===== src/rtl/timer_dev.sv =====
// rtl/timer_dev.sv - programmable countdown timer (CTRL/PRESET/COUNT), one-shot and auto-reload
// Optional prescaler on COUNT decrements is built when TIMER_PRESCALE_EN is defined.
module timer_dev #(
   parameter int PRESCALE = 4
) (
   input  logic        clk,
   input  logic        reset,
   input  logic [3:2]  Addr,
   input  logic        We,
   input  logic [31:0] DataIn,
   output logic [31:0] DataOut,
   output logic        IRQ
);
   typedef enum logic [1:0] {IDLE, LOAD, CNT, INT} state_t;

   state_t      state, state_nxt;
   logic        en, en_nxt;
   logic [1:0]  mode;
   logic        im;
   logic [31:0] preset;
   logic [31:0] count, count_nxt;
   logic        irq_pend, irq_pend_nxt;
   logic        ctrl_we, preset_we, auto_mode, tick;

   assign ctrl_we   = We && (Addr == 2'b00);
   assign preset_we = We && (Addr == 2'b01);
   assign auto_mode = (mode == 2'b01);

`ifdef TIMER_PRESCALE_EN
   logic [15:0] pre_cnt, pre_nxt;

   assign tick = (pre_cnt == 16'(PRESCALE - 1));

   always_comb begin
      pre_nxt = 16'd0;
      if (state == CNT)
         pre_nxt = tick ? 16'd0 : pre_cnt + 16'd1;
   end

   always_ff @(posedge clk or posedge reset) begin
      if (reset) pre_cnt <= 16'd0;
      else       pre_cnt <= pre_nxt;
   end
`else
   // No prescaler: every CNT cycle is a decrement opportunity, PRESCALE has no effect.
   assign tick = 1'b1 || (PRESCALE < 2);
`endif

   always_comb begin
      state_nxt    = state;
      count_nxt    = count;
      en_nxt       = en;
      irq_pend_nxt = irq_pend;
      if (auto_mode && irq_pend)
         irq_pend_nxt = 1'b0;
      case (state)
         IDLE: if (en) state_nxt = LOAD;
         LOAD: begin
            count_nxt = preset;
            state_nxt = CNT;
         end
         CNT: begin
            if (!en)
               state_nxt = IDLE;
            else if (tick) begin
               if (count == 32'd0) state_nxt = INT;
               else                count_nxt = count - 32'd1;
            end
         end
         INT: begin
            irq_pend_nxt = 1'b1;
            if (auto_mode)
               state_nxt = LOAD;
            else begin
               en_nxt    = 1'b0;
               state_nxt = IDLE;
            end
         end
         default: state_nxt = IDLE;
      endcase
      // A CPU write to CTRL overrides the FSM's own En clear and pending set.
      if (ctrl_we) begin
         en_nxt       = DataIn[0];
         irq_pend_nxt = 1'b0;
      end
   end

   always_ff @(posedge clk or posedge reset) begin
      if (reset) begin
         state    <= IDLE;
         en       <= 1'b0;
         mode     <= 2'b00;
         im       <= 1'b0;
         preset   <= 32'd0;
         count    <= 32'd0;
         irq_pend <= 1'b0;
         IRQ      <= 1'b0;
      end else begin
         state    <= state_nxt;
         en       <= en_nxt;
         count    <= count_nxt;
         irq_pend <= irq_pend_nxt;
         IRQ      <= (ctrl_we ? DataIn[3] : im) & irq_pend_nxt;
         if (ctrl_we) begin
            mode <= DataIn[2:1];
            im   <= DataIn[3];
         end
         if (preset_we)
            preset <= DataIn;
      end
   end

   always_comb begin
      DataOut = 32'd0;
      case (Addr)
         2'b00:   DataOut = {28'd0, im, mode, en};
         2'b01:   DataOut = preset;
         2'b10:   DataOut = count;
         default: DataOut = 32'd0;
      endcase
   end
endmodule


===== config.mk =====
export PLATFORM = ihp-sg13g2
export DESIGN_NAME = timer_dev
export DESIGN_NICKNAME = d
export VERILOG_FILES = /design/src/rtl/timer_dev.sv
export SDC_FILE = /design/constraint.sdc
export NUM_CORES = 1
export LEC_CHECK = 0
export BUFFER_PORTS_ARGS = -buffer_cell sg13g2_buf_1
export CAP_MARGIN = 20
export CORE_MARGIN = 22
export CORE_UTILIZATION = 50
export CTS_CLUSTER_SIZE = 5
export DETAILED_ROUTE_END_ITERATION = 10
export GPL_TIMING_DRIVEN = 0
export PLACE_DENSITY = 0.76
export REMOVE_ABC_BUFFERS = 1
export SETUP_SLACK_MARGIN = 0.3
export SYNTH_ARGS = -nofsm -noshare
export SYNTH_HDL_FRONTEND = slang
export SYNTH_SLANG_ARGS = --single-unit

===== constraint.sdc =====
create_clock -name clk -period 1.6 [get_ports clk]
set_input_delay 0.24 -clock clk [delete_from_list [all_inputs] [get_ports clk]]
set_output_delay 0.24 -clock clk [all_outputs]
set_load 0.005 [all_outputs]

After elaboration in Yosys (flattened, before gate mapping)
Index checks and enable logic that the tools add are counted.
{"block": "totals", "reg_bits": 72, "latch_bits": 0, "ram_bits": 0, "mem_bits_ro": 0, "inputBits": 37, "out_inout_bits": 33, "memories": 0}
{"block": "classes", "addsub": 1, "n_mul": 0, "div_mod_pow": 0, "n_lt_le_gt_ge": 0, "n_eq_ne": 11, "shift": 0, "mux": 16, "bitwise": 1, "n_reduce_logical": 11}
{"operator": "one-hot mux 32 bit (3 select lines)", "n": 1}
{"operator": "two-way mux 32 bit", "n": 2}
{"operator": "one-hot mux 32 bit (2 select lines)", "n": 1}
{"operator": "zero test 32 bit", "n": 1}
{"operator": "subtractor 32 x 1 -> 32 bit, second input constant", "n": 1}
{"operator": "two-way mux 1 bit", "n": 8}
{"operator": "!= test 2 bit, second input constant", "n": 4}
{"operator": "one-hot mux 2 bit (4 select lines)", "n": 1}
{"operator": "== test 2 x 1 -> 1 bit, second input constant", "n": 3}
{"operator": "== test 2 bit, second input constant", "n": 3}
{"operator": "two-way mux 2 bit", "n": 3}
{"operator": "zero test 2 bit", "n": 2}
{"operator": "AND reduction 2 bit", "n": 2}
{"operator": "nonzero test 2 bit", "n": 2}
{"operator": "logical AND 1 bit", "n": 3}
{"operator": "!= test 3 bit, second input constant", "n": 1}
{"operator": "AND reduction 3 bit", "n": 1}
{"operator": "bitwise AND 1 bit", "n": 1}

Depth between registers and ports, before layout
Gate-level depths: netlist (run 1).
{"block": "depth", "ltp_word": 6, "mapped_depth": 10}

Worst setup path before layout (run 1)
OpenSTA, ideal clock, no wires.
{"block": "synth_path", "path_type": "register to register", "start": "register count[0]", "end": "register count[19]", "setup_ps": 128, "arrival_time_ps": 1263, "required_time_ps": 1472, "slack_ps": 209, "stages_incl_launch_ff": 11, "path_buffers": 4, "period_less_slack_ps": 1391, "path_cell_list": "dfrbpq_1 > buf_8 > nor3_2 > nand4_1 > buf_4 > nor4_2 > a21o_1 > buf_8 > buf_16 > o21ai_1 > o21ai_1"}
{"block": "synth_between", "elab_chain_len": 4, "word_cells_on_any_way": 7, "cone_classes": "add/sub: 1; eq/ne: 1; mux: 3; reduce/logical: 2"}
{"element": "from (decl)", "line_no": "21", "source": "logic [31:0] count, count_nxt;"}
{"element": "from (signal assigned)", "line_no": "101", "source": "count <= count_nxt;"}
{"element": "subtractor 32 x 1 -> 32 bit", "line_no": "67", "source": "else count_nxt = count - 32'd1;"}
{"element": "two-way mux 32 bit", "line_no": "66", "source": "if (count == 32'd0) state_nxt = INT;"}
{"element": "two-way mux 32 bit", "line_no": "63", "source": "if (!en)"}
{"element": "one-hot mux 32 bit (2 select lines)", "line_no": "56", "source": "case (state)"}
Parallel ways exist; a longest one is shown, timed or not. The select of a mux whose other input is x is not followed.
A chain may end at the register's enable or synchronous reset.

Final worst setup path (run 1)
{"block": "layout_path", "start": "register count[1]", "end": "register count[0]"}
{"block": "layout_between", "elab_chain_len": 3}
{"element": "zero test 32 bit", "line_no": "66"}
{"element": "!= test 2 bit (no line)"}
{"element": "AND reduction 3 bit (no line)"}
Every way passes these cells.

==> results.json, run 1 <==
{
  "grt-ovfl-total": 0,
  "fanout_violations": 1,
  "p_leak_nw": 381.7,
  "hold_buffers": 0,
  "power.share.switching": 0.2840,
  "drcViolationCount": 0,
  "antenna_found_initial": 0,
  "pwr-share-clk": 0.175,
  "die_x_um": 164.4,
  "via_per_inst": 6.737,
  "peakVddDrop_uv": 11510,
  "fillers": 653,
  "fin_crit_ps": 1581,
  "hold_path_depth": 3,
  "drive_above_1_share": 0.1477,
  "synth_ff_type": "dfrbpq_1",
  "numPortBuffers": 69,
  "arrival_ps": 1790,
  "worstPathCellList": "nor3_2, buf_8, nand4_1, buf_2, nor4_2, buf_1, buf_2, a21o_1, buf_8, buf_16, o21ai_1, o21ai_1",
  "grt_use_total": 0.08480,
  "yosysTopAreaCellShare": 0.4870,
  "dpl_cell_area_mm2": 0.007715,
  "synth_comb_area_leader": "compound AO/OA/AOI/OAI gates",
  "hold_viol_final": 0,
  "synth_simple_gate_area_frac": 0.1303,
  "yosysSeqAreaShare": 0.4870,
  "ctsLongestPathBuffers": 2,
  "yosys_register_bits": 72,
  "synthTopCellsByArea": "dfrbpq_1 49%, mux2_1 8.8%, o21ai_1 7.9%",
  "die_y_um": 164.4,
  "synth_top_cell_by_area": "dfrbpq_1",
  "start_kind": "flip-flop",
  "pwr-share-comb": 0.328,
  "drt_iter0_markers": 341,
  "cts_tree": "done",
  "h-tree-depth": 4,
  "cts_buffers": 17,
  "routabilityCongestion": 0.4939,
  "fin_hold_ws_ps": 78.86,
  "synthTopCellsByCount": "72 x dfrbpq_1, 63 x o21ai_1, 44 x inv_1",
  "slew_viol_final": 0,
  "dp_hpwl_mm": 11.90,
  "layout.nets": 627,
  "critPathCaptureType": "flip-flop",
  "violations": "fanout limit",
  "die-area_mm2": 0.02702,
  "synth_cell_types": 30,
  "power.density_mw_per_mm2": 803.8,
  "clockRootBuffer": "buf_4",
  "grt_pass1_vias": 3780,
  "slowest_stage": "dfrbpq_2",
  "final_area_mm2": 0.009159,
  "power_frac_seq": 0.497,
  "clock_sinks": 72,
  "grt_first_pass_wirelength_mm": 25.51,
  "tap_cells": 0,
  "worstPathRequired_ps": 1810,
  "synthMuxAreaShare": 0.08767,
  "start_util": 0.5152,
  "total_power_mw": 7.362,
  "ios": 70,
  "area_delta_synth_final_pct": 26.42,
  "clkTransAtPathRegs_ps": 40,
  "r2r_cells": 12,
  "core_mm2": 0.01406,
  "worst_pin_slew_ps": 459.3,
  "synth_most_common_cell": "dfrbpq_1",
  "syn_inst": 440,
  "netSwitchingPower_mw": 2.091,
  "synth-xor-area-share": 0,
  "maxSlewHeadroom": 0.8168,
  "ant_nets": 0,
  "max_freq_mhz": 632.6,
  "first_pass_iters": 4,
  "outcome": "complete, but fails checks",
  "wire_per_inst_um": 29.41,
  "synth_compound_area_frac": 0.2027,
  "path_buf_inv": 6,
  "diodes": 0,
  "p_int_mw": 5.271,
  "max_cap_viol_count": 0,
  "synth_area_per_cell_um2": 16.47,
  "rows": 31,
  "slowest_delay_ps": 210,
  "crit_type": "reg2reg",
  "vias": 4015,
  "crit_family": "buffers and inverters",
  "crit_cells": 12,
  "finClkSkew_ps": 10.65,
  "min_path_type": "in2reg",
  "ys_warn_count": 1,
  "rsz0062_at_grt": "true",
  "timing.final.crit_share": 0.9880,
  "synthesis.area_mm2": 0.007245,
  "clk_latency_ps": 340,
  "grt_max_degree": 17,
  "setup_violations": 0,
  "worstPathMaxFanout": 8,
  "wl_mm": 17.53
}
registers in the layout, summed over array words and instances, names as in the netlist:
register,cells
IRQ,1
count,32
en,1
im,1
irq_pend,1
mode,2
preset,32
state,2
layout make-up:
| class | count | area, um2 | share of cell area |
|---|---|---|---|
| sequential | 72 | 3547 | 0.3873 |
| multi-input combinational | 287 | 3153 | 0.3443 |
| clock buffer | 17 | 391.9 | 0.04279 |
| inverter | 44 | 239.5 | 0.02615 |
| clock inverter | 8 | 43.55 | 0.004754 |
| timing repair buffer | 168 | 1784 | 0.1947 |
power groups by stage:
stage / Combinational, mW / Clock (mW) / Sequential [mW]
after global placement: 1.34 / 0 / 3.63
after CTS: 2.08 / 1.29 / 3.63
after global routing: 2.57 / 1.37 / 3.71
final: 2.42 / 1.29 / 3.66
after floorplan: 1.01 / 0 / 3.52
after detailed placement: 1.49 / 0 / 3.64
worst reg2reg max path, stage by stage (launching register included):
cell and delay (ps):
dfrbpq_2 210, nor3_2 140, buf_8 110, nand4_1 130, buf_2 130, nor4_2 120, buf_1 110, buf_2 80
a21o_1 120, buf_8 100, buf_16 80, o21ai_1 70, o21ai_1 60
cell usage in the layout (no fill, tap or decap), drive strengths merged:
cell	instances
mux2	35
inv	52
and2	11
nor4	5
nand4	6
and4	1
nor3	15
o21ai	63
nor2	11
a21o	7
nand3	10
or3	1
nand3b	1
nand2	24
or4	1
nand2b	6
a21oi	39
nor2b	8
a221oi	1
a22oi	40
and3	2
dfrbpq	72
buf	185
path summary, 6_finish.rpt:
check	startpoint	end	slack, ps
setup / recovery	count[1]	count[0]	20
hold / removal	DataIn[0]	en	80
setup reg to reg	count[1]	count[0]	20
hold reg to reg	im	IRQ	300
max in group asynchronous	reset	preset[7]	620
min in group asynchronous	reset	preset[6]	390
metrics by stage:
step / setup slack [ps] / TNS (ps) / cells / util
finish: 19.25 / 0 / 596 / 0.6514
global route: -91.05 / -1417 / 596 / 0.6514
CTS: 70.59 / 0 / 579 / 0.6288
detailed placement: -675.4 / -16810 / 527 / 0.5486
global placement: -2204 / -180300 / 472 / 0.5203
floorplan: -1098 / -55520 / 403 / -
kinds of logic after synthesis:
| logic type | after synthesis |
|---|---|
| AO/OA/AOI/OAI | 150 |
| buffers and inverters | 81 |
| flip-flops | 72 |
| AND/OR/NAND/NOR | 102 |
| multiplexers | 35 |
per-layer routing:
layer	routed length (um)	part of all wire	GRT usage	vias up
Metal1	-	-	-	1916
Metal5	0	0	0	-
Metal4	1212	0.069	0.002750	0
Metal2	9138	0.52	0.2280	1882
Metal3	7179	0.41	0.1219	217
what timing repair did:
action | in CTS | in global routing
setup buffers | 27 | 17
pin swaps | 29 | 7
setup endpoints to repair | 96 | 57
resized for setup | 85 | 24
Note: power is estimated with default switching activity, not from simulation.
==> run 2: changes to the inputs <==
--- a/config.mk
+++ b/config.mk
@@ -12,9 +12,8 @@
 export CTS_CLUSTER_SIZE = 5
 export DETAILED_ROUTE_END_ITERATION = 10
 export GPL_TIMING_DRIVEN = 0
-export PLACE_DENSITY = 0.76
+export PLACE_DENSITY_LB_ADDON = 0.15
 export REMOVE_ABC_BUFFERS = 1
-export SETUP_SLACK_MARGIN = 0.3
 export SYNTH_ARGS = -nofsm -noshare
 export SYNTH_HDL_FRONTEND = slang
 export SYNTH_SLANG_ARGS = --single-unit
==> results.json, run 2 (synthesized netlist as in run 1, its figures left out) <==
{
  "outcome": "complete, but fails checks",
  "violations": "fanout limit",
  "p_leak_nw": 394.3,
  "grtUsagemetal4": 0.002062,
  "drive_above_1_share": 0.1017,
  "first_pass_iters": 4,
  "grt_pass1_vias": 3824,
  "fanout_violations": 1,
  "start_util": 0.5152,
  "ant_nets": 0,
  "start_kind": "flip-flop",
  "critPathCaptureType": "flip-flop",
  "power.share.switching": 0.2815,
  "min_to": "en",
  "netSwitchingPower_mw": 1.908,
  "antenna_found_initial": 0,
  "rows": 31,
  "clk_latency_ps": 340,
  "diodes": 0,
  "grt-busiest-layer": "Metal2",
  "via_per_inst": 6.472,
  "max_cap_viol_count": 0,
  "rsz0062_at_grt": "true",
  "numPortBuffers": 69,
  "min_path_type": "in2reg",
  "total_power_mw": 6.776,
  "drt_iter0_markers": 262,
  "clkTransAtPathRegs_ps": 30,
  "power.density_mw_per_mm2": 790.4,
  "mostFrequentLayoutCell": "buf_1",
  "grt_use_metal3": 0.1257,
  "pwr-share-clk": 0.189,
  "fillers": 733,
  "worst_slack_ps": 70.02,
  "crit_type": "reg2reg",
  "finClkSkew_ps": 6.553,
  "die-area_mm2": 0.02702,
  "worstHoldStart": "DataIn[0]",
  "use_metal2": 0.2141,
  "tap_cells": 0,
  "layout.nets": 611,
  "drcViolationCount": 0,
  "max_freq_mhz": 653.6,
  "worst_r2r_endpoint": "count[4]",
  "r2r_cells": 17,
  "vias": 3754,
  "final_cell_mix": "131 x buf_1, 66 x dfrbpq_1, 63 x o21ai_1",
  "arrival_ps": 1750,
  "maxSlewHeadroom": 0.8217,
  "worstPathRequired_ps": 1820,
  "cts_tree": "done",
  "grt-ovfl-total": 0,
  "core_mm2": 0.01406,
  "regArea_mm2": 0.003538,
  "grt_use_total": 0.08271,
  "reg2reg_slack_ps": 70,
  "ctsLongestPathBuffers": 2,
  "cts_buffers": 17,
  "wire_per_inst_um": 27.89,
  "reg_top3": "count: 32 flops, preset: 32 flops",
  "pwr-share-comb": 0.273,
  "slew_viol_final": 0,
  "worstPathMaxFanout": 2,
  "dp_hpwl_mm": 12.13,
  "power_frac_seq": 0.538,
  "fin_crit_ps": 1530,
  "die_y_um": 164.4,
  "p_int_mw": 4.868,
  "post-route-util": 0.6097,
  "clock_sinks": 72,
  "timing.final.crit_share": 0.9562,
  "ios": 70,
  "wl_mm": 16.18,
  "grt_first_pass_wirelength_mm": 25.20,
  "h-tree-depth": 4,
  "clockRootBuffer": "buf_4",
  "worst_pin_slew_ps": 447.0,
  "peakVddDrop_uv": 11350,
  "setup_violations": 0,
  "area_delta_synth_final_pct": 18.33,
  "routabilityCongestion": 0.5134,
  "grt_max_degree": 17,
  "dpl_worst_slack_ps": -614.9,
  "hold_path_depth": 3,
  "multi_input_area_mm2": 0.003106,
  "hold_viol_final": 0,
  "rr_startpoint": "count[0]",
  "die_x_um": 164.4
}
## run 2: changes by cell type in the layout (fill, tap and decap cells not counted), sizes merged
cell,change
buf,-16
## run 2: metrics by stage
stage	hold WS, ps	setup TNS [ps]	std cells	cell area (um2)
global route	61.55	-45.33	580	8573
detailed placement	288.0	-21050	525	7700
global placement	286.7	-192390	472	7316
finish	72.62	0	580	8573
floorplan	262.4	-55520	403	6815
CTS	60.22	0	574	8432
## run 2: layer usage
layer   share of wire  wire length [um]
Metal5              0                 0
Metal3           0.44              7059
Metal2           0.53              8563
Metal4          0.034               556
## run 2: worst max-delay path by stage
stage / startpoint / to / slack, ps / depth (start not counted)
final: count[0] / count[4] / 70 / 17
after global routing: count[0] / count[4] / -20 / 17
after CTS: count[14] / state[0] / 6 / 11
after detailed placement: count[0] / count[16] / -610 / 9
after global placement: state[1] / count[12] / -2320 / 5
after floorplan: state[1] / count[10] / -1100 / 5
## run 2: critical path: stages (launching register included)
cell and delay [ps]:
dfrbpq_2 190, nor3_2 110, buf_1 90, buf_1 70, buf_1 70, buf_1 60
buf_1 60, buf_1 60, buf_1 70, buf_1 70, buf_2 70, buf_1 60
buf_1 70, buf_1 70, buf_2 70, a21oi_2 60, o21ai_1 110, o21ai_1 60
## run 2: layout make-up
class / count / share of cell area
inverters: 44 / 0.02794
repair buffers: 152 / 0.1462
clock buffers: 17 / 0.04571
clock inverters: 8 / 0.005079
multi-input cells: 287 / 0.3623
flip-flops and latches: 72 / 0.4127
## run 2: what timing repair did
item,4_1_cts,5_1_grt
endpoints found under the hold margin,0,0
hold buffers,0,0
pin swaps,6,9
gates resized for setup,24,28
setup buffers,25,12
setup endpoints to repair,41,53
## run 2: power by group through the flow
stage          sequential [mW]  combinational, mW  clock [mW]
3_3_place_gp              3.63               1.36           0
3_5_place_dp              3.64               1.49           0
4_1_cts                   3.64               1.67        1.29
6_report                  3.65               1.85        1.28
2_1_floorplan             3.52               1.01           0
5_1_grt                   3.69               2.05        1.36
==> run 3: changes to the inputs <==
--- a/config.mk
+++ b/config.mk
@@ -5,6 +5,7 @@
 export SDC_FILE = /design/constraint.sdc
 export NUM_CORES = 1
 export LEC_CHECK = 0
+export ABC_AREA = 1
 export BUFFER_PORTS_ARGS = -buffer_cell sg13g2_buf_1
 export CAP_MARGIN = 20
 export CORE_MARGIN = 22
==> results.json, run 3 <==
{
  "h-tree-depth": 4,
  "crit_family": "buffers and inverters",
  "power.share.switching": 0.2903,
  "post-route-util": 0.6745,
  "synth_top_cell_by_area": "dfrbpq_1",
  "antenna_found_initial": 0,
  "mostFrequentLayoutCell": "buf_1",
  "timing.final.crit_share": 1.389,
  "clockRootBuffer": "buf_4",
  "p_int_mw": 5.550,
  "setup_violations": 33,
  "worst_pin_slew_ps": 249.9,
  "total_power_mw": 7.820,
  "multi_input_area_mm2": 0.003199,
  "ios": 70,
  "cts_tree": "done",
  "synthTopCellsByArea": "dfrbpq_1 48%, nand2_1 11%, o21ai_1 9.3%",
  "violations": "fanout limit, setup timing",
  "ant_nets": 0,
  "synth_most_common_cell": "nand2_1",
  "path_buf_inv": 19,
  "hold_viol_final": 0,
  "critPathCaptureType": "flip-flop",
  "max_cap_viol_count": 0,
  "pwr-share-comb": 0.387,
  "yosysTopAreaCellShare": 0.4803,
  "slowest_stage": "dfrbpq_2",
  "grt_max_degree": 17,
  "dpl_cell_area_mm2": 0.007891,
  "ys_warn_count": 1,
  "start_util": 0.5182,
  "worstPathRequired_ps": 1810,
  "fanout_violations": 1,
  "power.density_mw_per_mm2": 818.0,
  "outcome": "complete, but fails checks",
  "numPortBuffers": 69,
  "reg_top3": "count: 32 flops, preset: 32 flops",
  "yosysSeqAreaShare": 0.4803,
  "worstPathMaxFanout": 3,
  "drt_iter0_markers": 219,
  "finClkSkew_ps": 4.260,
  "netSwitchingPower_mw": 2.270,
  "drcViolationCount": 0,
  "synthTopCellsByCount": "114 x nand2_1, 75 x o21ai_1, 72 x dfrbpq_1, 72 x inv_1, 56 x nor2_1",
  "cts_buffers": 17,
  "routabilityCongestion": 0.5048,
  "rows": 31,
  "clkTransAtPathRegs_ps": 30,
  "die_y_um": 165.2,
  "maxSlewHeadroom": 0.9003,
  "final_area_mm2": 0.009560,
  "start_kind": "flip-flop",
  "crit_top_cell": "buf_1",
  "wire_per_inst_um": 24.18,
  "arrival_ps": 2440,
  "via_per_inst": 5.836,
  "grt_first_pass_wirelength_mm": 25.91,
  "dp_hpwl_mm": 11.94,
  "pwr-share-clk": 0.162,
  "fin_crit_ps": 2222,
  "ctsLongestPathBuffers": 2,
  "regArea_mm2": 0.003533,
  "core_mm2": 0.01417,
  "synth_cell_types": 24,
  "syn_inst": 527,
  "max_freq_mhz": 450.0,
  "p_leak_nw": 346.0,
  "slowest_delay_ps": 190,
  "vias": 4260,
  "fillers": 740,
  "diodes": 0,
  "first_pass_iters": 5,
  "worst_slack_ps": -622.2,
  "tap_cells": 0,
  "synthesis.area_mm2": 0.007345,
  "power_frac_seq": 0.451,
  "wl_mm": 17.65,
  "dpl_worst_slack_ps": -1467,
  "clock_sinks": 72,
  "die_x_um": 165.2,
  "synth_ff_type": "dfrbpq_1",
  "layout.nets": 761,
  "rsz0062_at_grt": "true",
  "slew_viol_final": 0,
  "grt-ovfl-total": 0,
  "die-area_mm2": 0.02729,
  "min_path_type": "in2reg",
  "grt_use_total": 0.08517,
  "clk_latency_ps": 330,
  "synth_area_per_cell_um2": 13.94,
  "yosys_register_bits": 72,
  "crit_type": "reg2reg",
  "grt_pass1_vias": 3982,
  "peakVddDrop_uv": 23940,
  "area_delta_synth_final_pct": 30.16,
  "drive_above_1_share": 0.1123,
  "final_cell_mix": "180 x buf_1, 102 x nand2_1, 79 x inv_1"
}
run 3: layer usage:
metal | vias up | track usage | wire length (um)
Metal1 | 2164 | - | -
Metal2 | 1916 | 0.2221 | 9318
Metal3 | 180 | 0.1297 | 7381
Metal4 | 0 | 0 | 952
Metal5 | - | 0 | 0
run 3: per-stage QoR:
stage	cells	TNS [ps]	hold slack, ps
2_1_floorplan	499	-59050	270.6
3_3_place_gp	568	-197620	289.7
3_5_place_dp	620	-41660	287.4
4_1_cts	690	-16520	62.98
5_1_grt	730	-24190	50.39
6_report	730	-18600	77.33
run 3: logic make-up (layout without fill, tap and decap cells):
kind of cell | after synthesis | after routing | share of synthesized area
simple gates | 207 | 207 | 0.2196
xor+xnor | 3 | 3 | 0.005929
flops | 72 | 72 | 0.4803
compound gates | 133 | 133 | 0.1674
mux | 11 | 11 | 0.02718
buf+inv | 101 | 304 | 0.09956
run 3: final cells by class:
type	instances	share of cell area
repair buffers	206	0.2072
flip-flops and latches	72	0.3695
multi-input cells	354	0.3346
clock inverters	8	0.004555
clock buffers	17	0.04099
inverters	73	0.04308
run 3: power groups by stage:
stage / Combinational [mW] / Clock (mW) / Sequential, mW
after floorplan: 1.23 / 0 / 3.46
after global placement: 1.61 / 0 / 3.52
after detailed placement: 1.77 / 0 / 3.53
after CTS: 2.28 / 1.29 / 3.50
after global routing: 3.30 / 1.36 / 3.57
final: 3.02 / 1.27 / 3.53
run 3: tightest hold or removal path: stages:
cell and delay, ps:
buf_1 50, nor2_1 60, a21oi_1 30
run 3: final timing paths:
check | start | end | slack (ps) | depth (start not counted)
worst max-delay path | count[0] | count[6] | -620 | 27
worst min-delay path | DataIn[26] | preset[26] | 80 | 3
worst max register to register | count[0] | count[6] | -620 | 27
worst min register to register | im | IRQ | 300 | 1
max in group asynchronous | reset | count[22] | 500 | 6
min in group asynchronous | reset | preset[31] | 400 | 4
run 3: repair_timing:
action / in CTS / in global routing
pin swaps: 12 / 26
setup buffers: 60 / 59
hold buffers: 0 / 0
resized for setup: 40 / 51
setup endpoints to repair: 33 / 41
